[config.mk]
export PLATFORM = ihp-sg13g2
export DESIGN_NAME = cpu_control_unit
export DESIGN_NICKNAME = d
export VERILOG_FILES = /design/src/rtl/cpu_control_unit_pkg.sv /design/src/rtl/cpu_alu.sv /design/src/rtl/cpu_control_unit.sv
export SDC_FILE = /design/constraint.sdc
export NUM_CORES = 1
export LEC_CHECK = 0
export ABC_AREA = 1
export BUFFER_PORTS_ARGS = -buffer_cell sg13g2_buf_2
export CAP_MARGIN = 5
export CORE_MARGIN = 20
export CORE_UTILIZATION = 59
export CTS_CLUSTER_SIZE = 7
export DETAILED_ROUTE_END_ITERATION = 16
export PLACE_DENSITY = 0.86
export SKIP_LAST_GASP = 1
export SLEW_MARGIN = 10
export SYNTH_ARGS = -nofsm -noshare
export SYNTH_HDL_FRONTEND = slang
export SYNTH_SLANG_ARGS = --single-unit
[constraint.sdc]
create_clock -name clk -period 6.3 [get_ports clk]
set_clock_uncertainty 0.2 [all_clocks]
set_input_delay 1.26 -clock clk [delete_from_list [all_inputs] [get_ports clk]]
set_output_delay 1.26 -clock clk [all_outputs]
set_load 0.02 [all_outputs]
[src/rtl/cpu_control_unit_pkg.sv]
// Shared definitions for the 8-bit two-register CPU controller:
// instruction field positions, opcode encodings and FSM state encodings.
package cpu_control_unit_pkg;

  localparam int unsigned DATA_W  = 8;
  localparam int unsigned OPC_W   = 3;
  localparam int unsigned OPC_MSB = 7;
  localparam int unsigned OPC_LSB = 5;
  localparam int unsigned DST_BIT = 4;

  typedef enum logic [OPC_W-1:0] {
    OP_NOP = 3'b000,
    OP_LDI = 3'b001,
    OP_ADD = 3'b010,
    OP_SUB = 3'b011,
    OP_AND = 3'b100,
    OP_OR  = 3'b101,
    OP_JMP = 3'b110,
    OP_HLT = 3'b111
  } opcode_t;

  typedef enum logic [2:0] {
    S_FETCH   = 3'd0,
    S_DECODE  = 3'd1,
    S_OPERAND = 3'd2,
    S_EXEC    = 3'd3,
    S_HALT    = 3'd4
  } state_t;

  // Extract the opcode field from a raw instruction byte.
  function automatic opcode_t instr_opcode(input logic [DATA_W-1:0] instr);
    return opcode_t'(instr[OPC_MSB:OPC_LSB]);
  endfunction

endpackage

[src/rtl/cpu_alu.sv]
// Combinational 8-bit ALU: ADD/SUB/AND/OR selected by opcode, 0 otherwise.
// Ports: op (opcode), a/b (operands), result_c (combinational result).
module cpu_alu
  import cpu_control_unit_pkg::*;
(
  input  opcode_t           op,
  input  logic [DATA_W-1:0] a,
  input  logic [DATA_W-1:0] b,
  output logic [DATA_W-1:0] result_c
);

  // Arithmetic wraps modulo 2^8; no carry/borrow is kept.
  always_comb begin
    result_c = '0;
    case (op)
      OP_ADD:  result_c = a + b;
      OP_SUB:  result_c = a - b;
      OP_AND:  result_c = a & b;
      OP_OR:   result_c = a | b;
      default: result_c = '0;
    endcase
  end

endmodule

[src/rtl/cpu_control_unit.sv]
// Multi-cycle fetch/decode/execute controller for the 8-bit two-register CPU.
// Ports: clk/rst_n; imem_addr/imem_rdata (synchronous-read program memory,
// addr == PC); temp1/temp2 (register file r0/r1); reg_sel/reg_we/reg_wdata
// (register file write port, decoded within the cycle); halted; instr_done.
module cpu_control_unit
  import cpu_control_unit_pkg::*;
#(
  parameter int unsigned ADDR_W   = 8,
  parameter int unsigned RESET_PC = 0
) (
  input  logic              clk,
  input  logic              rst_n,
  output logic [ADDR_W-1:0] imem_addr,
  input  logic [DATA_W-1:0] imem_rdata,
  input  logic [DATA_W-1:0] temp1,
  input  logic [DATA_W-1:0] temp2,
  output logic              reg_sel,
  output logic              reg_we,
  output logic [DATA_W-1:0] reg_wdata,
  output logic              halted,
  output logic              instr_done
);

  state_t            state_q, state_d;
  logic [ADDR_W-1:0] pc_q, pc_d;
  opcode_t           ir_op_q, ir_op_d;
  logic              ir_dst_q, ir_dst_d;
  opcode_t           fetched_op;
  logic [DATA_W-1:0] alu_result;

  assign imem_addr  = pc_q;
  assign fetched_op = instr_opcode(imem_rdata);

  cpu_alu u_alu (
    .op       (ir_op_q),
    .a        (temp1),
    .b        (temp2),
    .result_c (alu_result)
  );

  // State, PC and IR registers.
  always_ff @(posedge clk or negedge rst_n) begin
    if (!rst_n) begin
      state_q  <= S_FETCH;
      pc_q     <= ADDR_W'(RESET_PC);
      ir_op_q  <= OP_NOP;
      ir_dst_q <= 1'b0;
    end else begin
      state_q  <= state_d;
      pc_q     <= pc_d;
      ir_op_q  <= ir_op_d;
      ir_dst_q <= ir_dst_d;
    end
  end

  // Next-state and write-port decode. Write outputs come purely from the
  // state register, so they drop the instant rst_n falls.
  always_comb begin
    state_d    = state_q;
    pc_d       = pc_q;
    ir_op_d    = ir_op_q;
    ir_dst_d   = ir_dst_q;
    reg_we     = 1'b0;
    reg_sel    = 1'b0;
    reg_wdata  = '0;
    halted     = 1'b0;
    instr_done = 1'b0;

    case (state_q)
      S_FETCH: begin
        pc_d    = pc_q + ADDR_W'(1);
        state_d = S_DECODE;
      end

      // Decision uses the memory data directly; IR is latched for later states.
      S_DECODE: begin
        ir_op_d  = fetched_op;
        ir_dst_d = imem_rdata[DST_BIT];
        case (fetched_op)
          OP_NOP: begin
            instr_done = 1'b1;
            state_d    = S_FETCH;
          end
          OP_LDI, OP_JMP: begin
            // Operand address is already on imem_addr; step past it.
            pc_d    = pc_q + ADDR_W'(1);
            state_d = S_OPERAND;
          end
          OP_HLT: begin
            instr_done = 1'b1;
            state_d    = S_HALT;
          end
          default: state_d = S_EXEC;
        endcase
      end

      S_OPERAND: begin
        instr_done = 1'b1;
        state_d    = S_FETCH;
        if (ir_op_q == OP_LDI) begin
          reg_we    = 1'b1;
          reg_sel   = ir_dst_q;
          reg_wdata = imem_rdata;
        end else if (ir_op_q == OP_JMP) begin
          pc_d = ADDR_W'(imem_rdata);
        end
      end

      S_EXEC: begin
        instr_done = 1'b1;
        reg_we     = 1'b1;
        reg_sel    = ir_dst_q;
        reg_wdata  = alu_result;
        state_d    = S_FETCH;
      end

      S_HALT: halted = 1'b1;

      default: state_d = S_FETCH;
    endcase
  end

endmodule
==> flow_summary.yaml, run 1 <==
cells_and_area:
  syn_to_final_growth_pct: 16.48
  layout_commonest_cell: "buf_2"
  fin_util_pct: 72.48
  layout_common_cells: "buf_2 (50), inv_1 (38), a21oi_1 (35), nand2_1 (28), o21ai_1 (25)"
  drive_gt1_share_pct: 23.88
  diodes: 0
  final_area_um2: 3130
  final_nets: 316
die:
  tap_cells: 0
  die_h_um: 107.5
  num_rows: 17
  die_w_um: 107.5
  die-area_um2: 11550
  start_util_pct: 62.23
  io_pins: 46
  coreArea_um2: 4318
timing:
  fin_setup_tns_ns: 0
  slew_headroom_pct: 86.22
  drv_fanout: 0
  period_minus_slack_ns: 4.188
  setup_violations: 0
  fin_crit_sh_pct: 66.48
  slew_viol_final: 0
  tightest_slew_ns: 0.3455
  hold_viol_final: 0
  hold_ws_ns: 0.1046
  rsz0062_at_grt: "no"
  max_freq_ghz: 0.2388
placed_design:
  gp_congestion: 0.5012
  dp_hpwl_um: 4849
  port_buffers: 45
  place_area_um2: 3079
routing:
  num_vias: 1633
  highest_layer: "Metal4"
  metal2_length_um: 3149
  vias_per_cell: 5.651
  dr_wl_metal3_um: 2454
  drc: 0
  postRouteAntennaNets: 0
  drt-initial-drc-count: 85
  drtPass1Iterations: 4
  wl_metal4_um: 299
  wl_per_cell_um: 20.42
  routed_wl_um: 5902
logic_synthesis:
  ys_warn_count: 1
  synth_top_area_share_pct: 27.35
  synth-xor-area-share_pct: 5.942
  yosys.area_share.simple_pct: 30.93
  mappedNetlistNets: 263
  yosysSeqAreaShare_pct: 27.35
  ys_ff_latch: 15
  synthDistinctLibCells: 26
  postSynthCellCount: 237
  synthesis.area_per_instance_um2: 11.34
  yosysTopAreaCell: "dfrbpq_1"
  netlist_area_um2: 2687
  synth_mux_area_share_pct: 0.6752
  synth-compound-area-share_pct: 25.39
  synth_comb_area_leader: "simple AND/OR/NAND/NOR gates"
  netlist_top_cells_area: "dfrbpq_1 (27%), a21oi_1 (12%), o21ai_1 (8.4%)"
setup_path:
  crit_required_ns: 4.84
  critical_path_class: "in -> out"
  critPathCaptureType: "primary output"
  arrival_ns: 2.73
  worstSetupStartpointType: "input port"
  worstPathMaxFanout: 5
pwr:
  p_sw_share_pct: 42.70
  p_int_mw: 0.3242
  p_per_area_nw_per_um2: 180.8
  p_seq_share_pct: 37.7
  p_sw_mw: 0.2417
  p_clk_share_pct: 6.8
  ir_worst_vdd_uv: 1857
  p_comb_share_pct: 55.5
  p_leak_nw: 86.78
clock_tree:
  clkLatencyLatePin_ns: 0.18
  root_buffer: "buf_2"
  clockBufferDepth: 2
  cts_setup_buffers: 0
  hold_buffers: 0
  htree_levels: 2
  cts_tree: "built"
  cts.reportedPaths.clkPinSlew_ns: 0.05
  post_cts_resized: 0
  cts-buffers-inserted: 5
  cts.sinks: 15
grt:
  antenna_found_initial: 0
  grt_max_degree: 9
  overflow: 0
  grt_pass1_vias: 1541
  grt_pass1_wl_um: 9043
  grt_use_total_pct: 7.194
flow_run:
  maxCapViolations: 0
hold_path:
  min_path_type: "reg -> reg"
outcome:
  outcome: "complete, no violations"
[layer usage]
metal,GRT usage [%],vias up
Metal1,-,889
Metal2,19.33,690
Metal3,10.57,54
Metal4,0,0
Metal5,0,-
[power groups by stage]
stage	Combinational [mW]	Clock, mW	Sequential [mW]
2_1_floorplan	0.224	0	0.221
3_3_place_gp	0.305	0	0.214
3_5_place_dp	0.311	0	0.215
4_1_cts	0.314	0.0398	0.213
5_1_grt	0.349	0.0428	0.217
6_report	0.314	0.0384	0.214
[cell usage after synthesis (all sizes together)]
library cell	n
mux2	1
a21oi	37
nand3	13
buf	4
nand4	1
nand2	42
a21o	6
nor2	19
xnor2	11
or2	2
a22oi	3
dfrbpq	15
and2	1
nor3	5
nand2b	9
inv	38
nand3b	1
o21ai	25
nor2b	4
[worst paths after layout]
path | cells after the start | slack [ns] | from | end
setup / recovery | 16 | 2.11 | temp2[1] | reg_wdata[7]
hold / removal | 2 | 0.10 | imem_addr[1]$_DFFE_PN0P_ | imem_addr[1]$_DFFE_PN0P_
setup reg to reg | 8 | 4.70 | ir_op_q[0]$_DFFE_PN0P_ | imem_addr[1]$_DFFE_PN0P_
hold reg to reg | 2 | 0.10 | imem_addr[1]$_DFFE_PN0P_ | imem_addr[1]$_DFFE_PN0P_
max in group asynchronous | 2 | 4.48 | rst_n | ir_dst_q$_DFFE_PN0P_
min in group asynchronous | 1 | 1.12 | rst_n | imem_addr[3]$_DFFE_PN0P_
[sequential cells by signal (all words and copies together), names as in the netlist]
name and flops:
ir_op_q 3, ir_dst_q 1, imem_addr 8, state_q 3
[critical path: stages]
cell and delay (ns):
buf_2 0.08, inv_1 0.06, nand3_1 0.12, o21ai_1 0.16, inv_1 0.07, a21oi_2 0.08
a21o_1 0.15, xnor2_1 0.12, xnor2_1 0.18, nand2_2 0.09, nand3_1 0.05, nand3_1 0.08
nand2_1 0.05, nand2_2 0.05, nand2_2 0.03, buf_2 0.10
[area by class of cell]
| cell class | count | area (um^2) |
|---|---|---|
| inverter | 38 | 208.7 |
| sequential | 15 | 734.8 |
| fill | 242 | 1188 |
| multi-input combinational | 180 | 1691 |
| clock inverter | 1 | 5.443 |
| clock buffer | 5 | 45.36 |
| timing repair buffer | 50 | 444.5 |
[metrics by stage]
step	worst slack, ns	total power [mW]	cells
floorplan	2.423	0.4445	237
global placement	2.192	0.5196	283
detailed placement	2.119	0.5265	283
CTS	2.110	0.5672	289
global route	1.954	0.6082	289
finish	2.112	0.5660	289
[kinds of logic after synthesis]
family / Yosys count
xor+xnor: 11
compound gates: 71
buf+inv: 42
mux: 1
simple gates: 97
flops: 15
Power figures use the tool's default switching activity.
==> inputs of run 2 (changes only) <==
Settings changed: CORE_UTILIZATION 59 to 55, PLACE_DENSITY 0.86 to 0.8.
Clock period 6.3 ns to 4 ns, I/O delays scaled along.
==> run 2 against run 1 <==
Via count down 3.2%. Combinational power increased by 56%. Critical endpoint unchanged. Largest cell class unchanged. Sequential power up 57%. Critical path type unchanged. Largest power group unchanged. Clock power up 110%. Die area is 4.5% higher.
==> flow_summary.yaml, run 2 (synthesis results as in run 1) <==
outcome:
  outcome: "complete, no violations"
die:
  io_pins: 46
  die_w_um: 109.9
  die-area_um2: 12080
  coreArea_um2: 4473
  num_rows: 17
  tap_cells: 0
  die_h_um: 109.9
  start_util_pct: 60.08
setup_path:
  rrSetupSlack_ns: 2.45
  worstPathMaxFanout: 5
  critical_path_class: "in -> out"
  worstSetupStartpointType: "input port"
  arrival_ns: 2.23
  rr_startpoint: "ir_op_q[0]$_DFFE_PN0P_"
  critPathCaptureType: "primary output"
  crit_required_ns: 3.00
  r2r_end: "imem_addr[4]$_DFFE_PN0P_"
  critPathLaunch: "temp2[1]"
  r2r.worst_path.cells: 7
timing:
  tightest_slew_ns: 0.3479
  period_minus_slack_ns: 3.235
  slew_viol_final: 0
  fin_crit_sh_pct: 80.87
  drv_fanout: 0
  max_freq_ghz: 0.3091
  setup_violations: 0
  slew_headroom_pct: 86.12
  layout_setup_ws_ns: 0.7651
  hold_ws_ns: 0.1015
  fin_setup_tns_ns: 0
  hold_viol_final: 0
  rsz0062_at_grt: "no"
clock_tree:
  clkLatencyLatePin_ns: 0.18
  hold_buffers: 0
  cts_tree: "built"
  cts.reportedPaths.clkPinSlew_ns: 0.04
  htree_levels: 2
  clockBufferDepth: 2
  root_buffer: "buf_4"
  post_cts_resized: 0
  cts_setup_buffers: 0
  cts-buffers-inserted: 5
  cts.sinks: 15
pwr:
  finalPower_mw: 0.9068
  p_per_area_nw_per_um2: 286.6
  ir_worst_vdd_uv: 2718
  p_leak_nw: 94.00
cells_and_area:
  layout_common_cells: "buf_2 (45), inv_1 (38), a21oi_1 (35), nand2_1 (28), o21ai_1 (25)"
  largest_reg_flops: 8
  diodes: 0
  syn_to_final_growth_pct: 17.76
  layout_commonest_cell: "buf_2"
  fillers: 259
  final_nets: 317
  drive_gt1_share_pct: 23.79
placed_design:
  port_buffers: 45
  pre_cts_ws_ns: 0.7831
  dp_hpwl_um: 4703
  gp_congestion: 0.5161
grt:
  grt_max_degree: 9
  grt_pass1_vias: 1609
  overflow: 0
  grt_use_total_pct: 6.499
  antenna_found_initial: 0
  grt_pass1_wl_um: 9000
routing:
  wl_per_cell_um: 19.16
  routed_wl_um: 5555
  vias_per_cell: 5.452
  num_vias: 1581
  postRouteAntennaNets: 0
  drt-initial-drc-count: 48
  drtPass1Iterations: 4
  drc: 0
hold_path:
  min_path_type: "reg -> reg"
  min-delay-start: "imem_addr[1]$_DFFE_PN0P_"
  whs_endpoint: "imem_addr[1]$_DFFE_PN0P_"
  hold_path_depth: 2
flow_run:
  maxCapViolations: 0
## run 2: cell types whose count changed in the layout (fill, tap and decap cells not counted)
cell / previous run / this run
buf_4: 0 / 5
buf_2: 50 / 45
buf_1: 5 / 6
## run 2: layer usage
layer	up-vias	share of wire (%)	track usage (%)	wire (um)
Metal4	0	2.5	0	137
Metal1	898	-	-	-
Metal5	-	0	0	0
Metal2	647	51	15.52	2807
Metal3	36	47	11.02	2610
## run 2: critical path: stages
cell and delay [ns]:
buf_2 0.08, inv_1 0.06, nand3_1 0.12, o21ai_1 0.17, inv_1 0.07, a21oi_2 0.08
a21o_1 0.15, xnor2_1 0.10, xnor2_1 0.16, nand2_2 0.09, nand3_1 0.05, nand3_1 0.08
nand2_1 0.06, nand2_2 0.05, nand2_2 0.03, buf_2 0.10
## run 2: through the flow
step                area (um^2)  cells  utilization [%]
global placement           3086    284            69.01
global route               3164    290            70.75
finish                     3164    290            70.75
floorplan                  2687    237                -
CTS                        3164    290            70.75
detailed placement         3086    284            69.01
## run 2: area by class of cell
type	instances	area, um^2	area share, %
clock buffer	5	72.58	2.294
multi-input combinational	180	1691	53.44
sequential	15	734.8	23.22
timing repair buffer	51	451.8	14.28
inverter	38	208.7	6.594
clock inverter	1	5.443	0.1720
## run 2: report_power, final
| group | switching [mW] | internal [mW] |
|---|---|---|
| clock network | 0.0352 | 0.0464 |
| logic | 0.303 | 0.185 |
| registers | 0.0353 | 0.301 |
## run 2: worst max path at each step
stage | cells after the start | to | slack, ns
finish | 16 | reg_wdata[7] | 0.77
global route | 17 | reg_wdata[7] | 0.62
CTS | 16 | reg_wdata[7] | 0.78
detailed placement | 16 | reg_wdata[7] | 0.78
global placement | 16 | reg_wdata[7] | 0.81
floorplan | 12 | reg_wdata[6] | 1.04
==> inputs of run 3 (changes only) <==
Settings changed: ABC_AREA 1 to 0.
Clock period 4 ns to 3 ns, I/O delays scaled along.
==> run 3 against run 2 <==
Final cell count shrank 0.34%. Critical path depth shrank 5. Clock-buffer cell count is the same. Sequential share of layout area shrank 1.3 points. Clock power grew 32%. Synthesized cell count shrank 2.1%. Via count grew 7.2%. Core utilization shrank 2.0 points. Area after synthesis grew 5.9%. Non-clock buffer count grew 8. Largest power group unchanged.
==> flow_summary.yaml, run 3 <==
timing:
  tightest_slew_ns: 0.4731
  slew_viol_final: 0
  layout_setup_ws_ns: 0.1347
  fin_setup_tns_ns: 0
  slew_headroom_pct: 81.13
  setup_violations: 0
  hold_viol_final: 0
  rsz0062_at_grt: "no"
  drv_fanout: 0
  fin_crit_sh_pct: 95.51
  period_minus_slack_ns: 2.865
  max_freq_ghz: 0.3490
  hold_ws_ns: 0.09530
logic_synthesis:
  synthDistinctLibCells: 30
  ys_warn_count: 1
  ys_ff_latch: 15
  yosysSeqAreaShare_pct: 25.83
  synthTopCellsByCount: "o21ai_1 (37), inv_1 (21), nand2_1 (21), a21oi_1 (17), nor2_1 (17)"
  yosysTopAreaCell: "dfrbpq_1"
  synth_top_area_share_pct: 25.83
  postSynthCellCount: 232
  netlist_top_cells_area: "dfrbpq_1 (26%), o21ai_1 (12%), xnor2_1 (7.1%)"
  mappedNetlistNets: 258
  synthesis.area_per_instance_um2: 12.26
  synth_most_common_cell: "o21ai_1"
  synthFlopType: "dfrbpq_1"
  netlist_area_um2: 2845
outcome:
  outcome: "complete, no violations"
routing:
  wl_per_cell_um: 20.48
  drtPass1Iterations: 4
  drt-initial-drc-count: 67
  routed_wl_um: 5919
  num_vias: 1695
  postRouteAntennaNets: 0
  vias_per_cell: 5.865
  drc: 0
setup_path:
  r2r_end: "imem_addr[1]$_DFFE_PN0P_"
  worstSetupStartpointType: "input port"
  r2r.worst_path.cells: 7
  max_stage_delay_ns: 0.27
  critical_path_class: "in -> out"
  cp_slowest_cell: "or4_1"
  worstPathMaxFanout: 8
  critical_path.top_delay_family: "simple AND/OR/NAND/NOR gates"
  path_cells: "buf_2 > or4_1 > and3_1 > or4_1 > nand3_1 > a21oi_2 > o21ai_1 > nand4_1 > xnor2_1 > o21ai_1 > buf_2"
  crit_required_ns: 2.20
  crit_buf_inv: 2
  rrSetupSlack_ns: 1.32
  rr_startpoint: "state_q[1]$_DFFE_PN0N_"
  arrival_ns: 2.07
  critPathCaptureType: "primary output"
hold_path:
  hold_path_depth: 2
  whs_endpoint: "imem_addr[7]$_DFFE_PN0P_"
  min-delay-start: "imem_addr[7]$_DFFE_PN0P_"
  min_path_type: "reg -> reg"
grt:
  antenna_found_initial: 0
  overflow: 0
  grt_pass1_wl_um: 9338
  grt_use_total_pct: 6.552
  grt_max_degree: 9
  grt_pass1_vias: 1638
clock_tree:
  root_buffer: "buf_4"
  cts.sinks: 15
  clockBufferDepth: 2
  clkLatencyLatePin_ns: 0.18
  hold_buffers: 0
  cts-buffers-inserted: 5
  htree_levels: 2
  cts.reportedPaths.clkPinSlew_ns: 0.03
  cts_tree: "built"
pwr:
  ir_worst_vdd_uv: 3495
  p_per_area_nw_per_um2: 364.9
  p_leak_nw: 110.5
cells_and_area:
  syn_to_final_growth_pct: 17.60
  largest_reg_flops: 8
  drive_gt1_share_pct: 19.03
  final_nets: 316
  diodes: 0
  fin_util_pct: 68.75
  layout_commonest_cell: "buf_2"
  layout_common_cells: "buf_2 (46), o21ai_1 (37), inv_1 (22), nand2_1 (21)"
die:
  num_rows: 18
  tap_cells: 0
  die_h_um: 111.9
  coreArea_um2: 4866
  io_pins: 46
  die_w_um: 111.9
  start_util_pct: 58.46
  die-area_um2: 12530
flow_run:
  maxCapViolations: 0
placed_design:
  gp_congestion: 0.5229
  dp_hpwl_um: 4852
  pre_cts_ws_ns: 0.1254
  port_buffers: 45
==> run 3: changes by cell type after synthesis, sizes merged, moves of 3 or more <==
cell	change
and2	+6
o21ai	+12
a22oi	+9
nand2	-21
a221oi	+4
mux2	+4
nand2b	-6
inv	-17
xor2	+4
a21oi	-18
xnor2	+3
and3	+3
buf	+4
==> run 3: logic make-up (layout without fill, tap and decap cells) <==
family          Yosys count  count (layout)  synth area share, %
xor+xnor                 18              18                9.185
buf+inv                  29              86                7.144
compound gates           76              76                26.65
simple gates             89              89                28.00
flops                    15              15                25.83
mux                       5               5                3.189
==> run 3: what timing repair did <==
item                                    in CTS  in global routing
endpoints found under the setup margin       0                  3
resized for setup                            0                  0
setup buffers                                0                  3
==> run 3: through the flow <==
step | instances | power, mW | area [um^2]
finish | 289 | 1.221 | 3346
global route | 289 | 1.314 | 3346
CTS | 286 | 1.222 | 3322
detailed placement | 280 | 1.110 | 3244
global placement | 280 | 1.098 | 3244
floorplan | 232 | 0.9399 | 2845
==> run 3: layer usage <==
metal,routed length (um),GRT usage (%),vias to the layer above
Metal1,-,-,940
Metal2,3091,15.78,740
Metal3,2788,11.04,15
Metal4,40,0,0
Metal5,0,0,-
==> run 3: worst max-delay path by stage <==
stage | from | endpoint | depth (start not counted)
floorplan | temp2[0] | reg_wdata[7] | 10
global placement | temp2[1] | reg_wdata[7] | 11
detailed placement | temp2[1] | reg_wdata[7] | 11
CTS | ir_op_q[0]$_DFFE_PN0P_ | reg_wdata[7] | 11
global route | temp2[1] | reg_wdata[7] | 11
finish | temp2[1] | reg_wdata[7] | 11
==> run 3: final cells by class <==
type / instances / area (um^2)
Clock buffer: 5 / 72.58
Clock inverter: 1 / 5.443
Fill cell: 267 / 1520
Inverter: 21 / 114.3
Multi-Input combinational cell: 188 / 1907
Sequential cell: 15 / 734.8
Timing Repair Buffer: 59 / 511.7
==> run 3: tightest hold or removal path, cell delays in order, from the launching register on <==
cell and delay, ns:
dfrbpq_1 0.18, a21oi_1 0.05, a21oi_1 0.03
==> run 3: where the power goes <==
| group | switching (mW) | internal, mW |
|---|---|---|
| clock | 0.0460 | 0.0619 |
| combinational | 0.370 | 0.274 |
| sequential | 0.0651 | 0.404 |
| total | 0.481 | 0.740 |
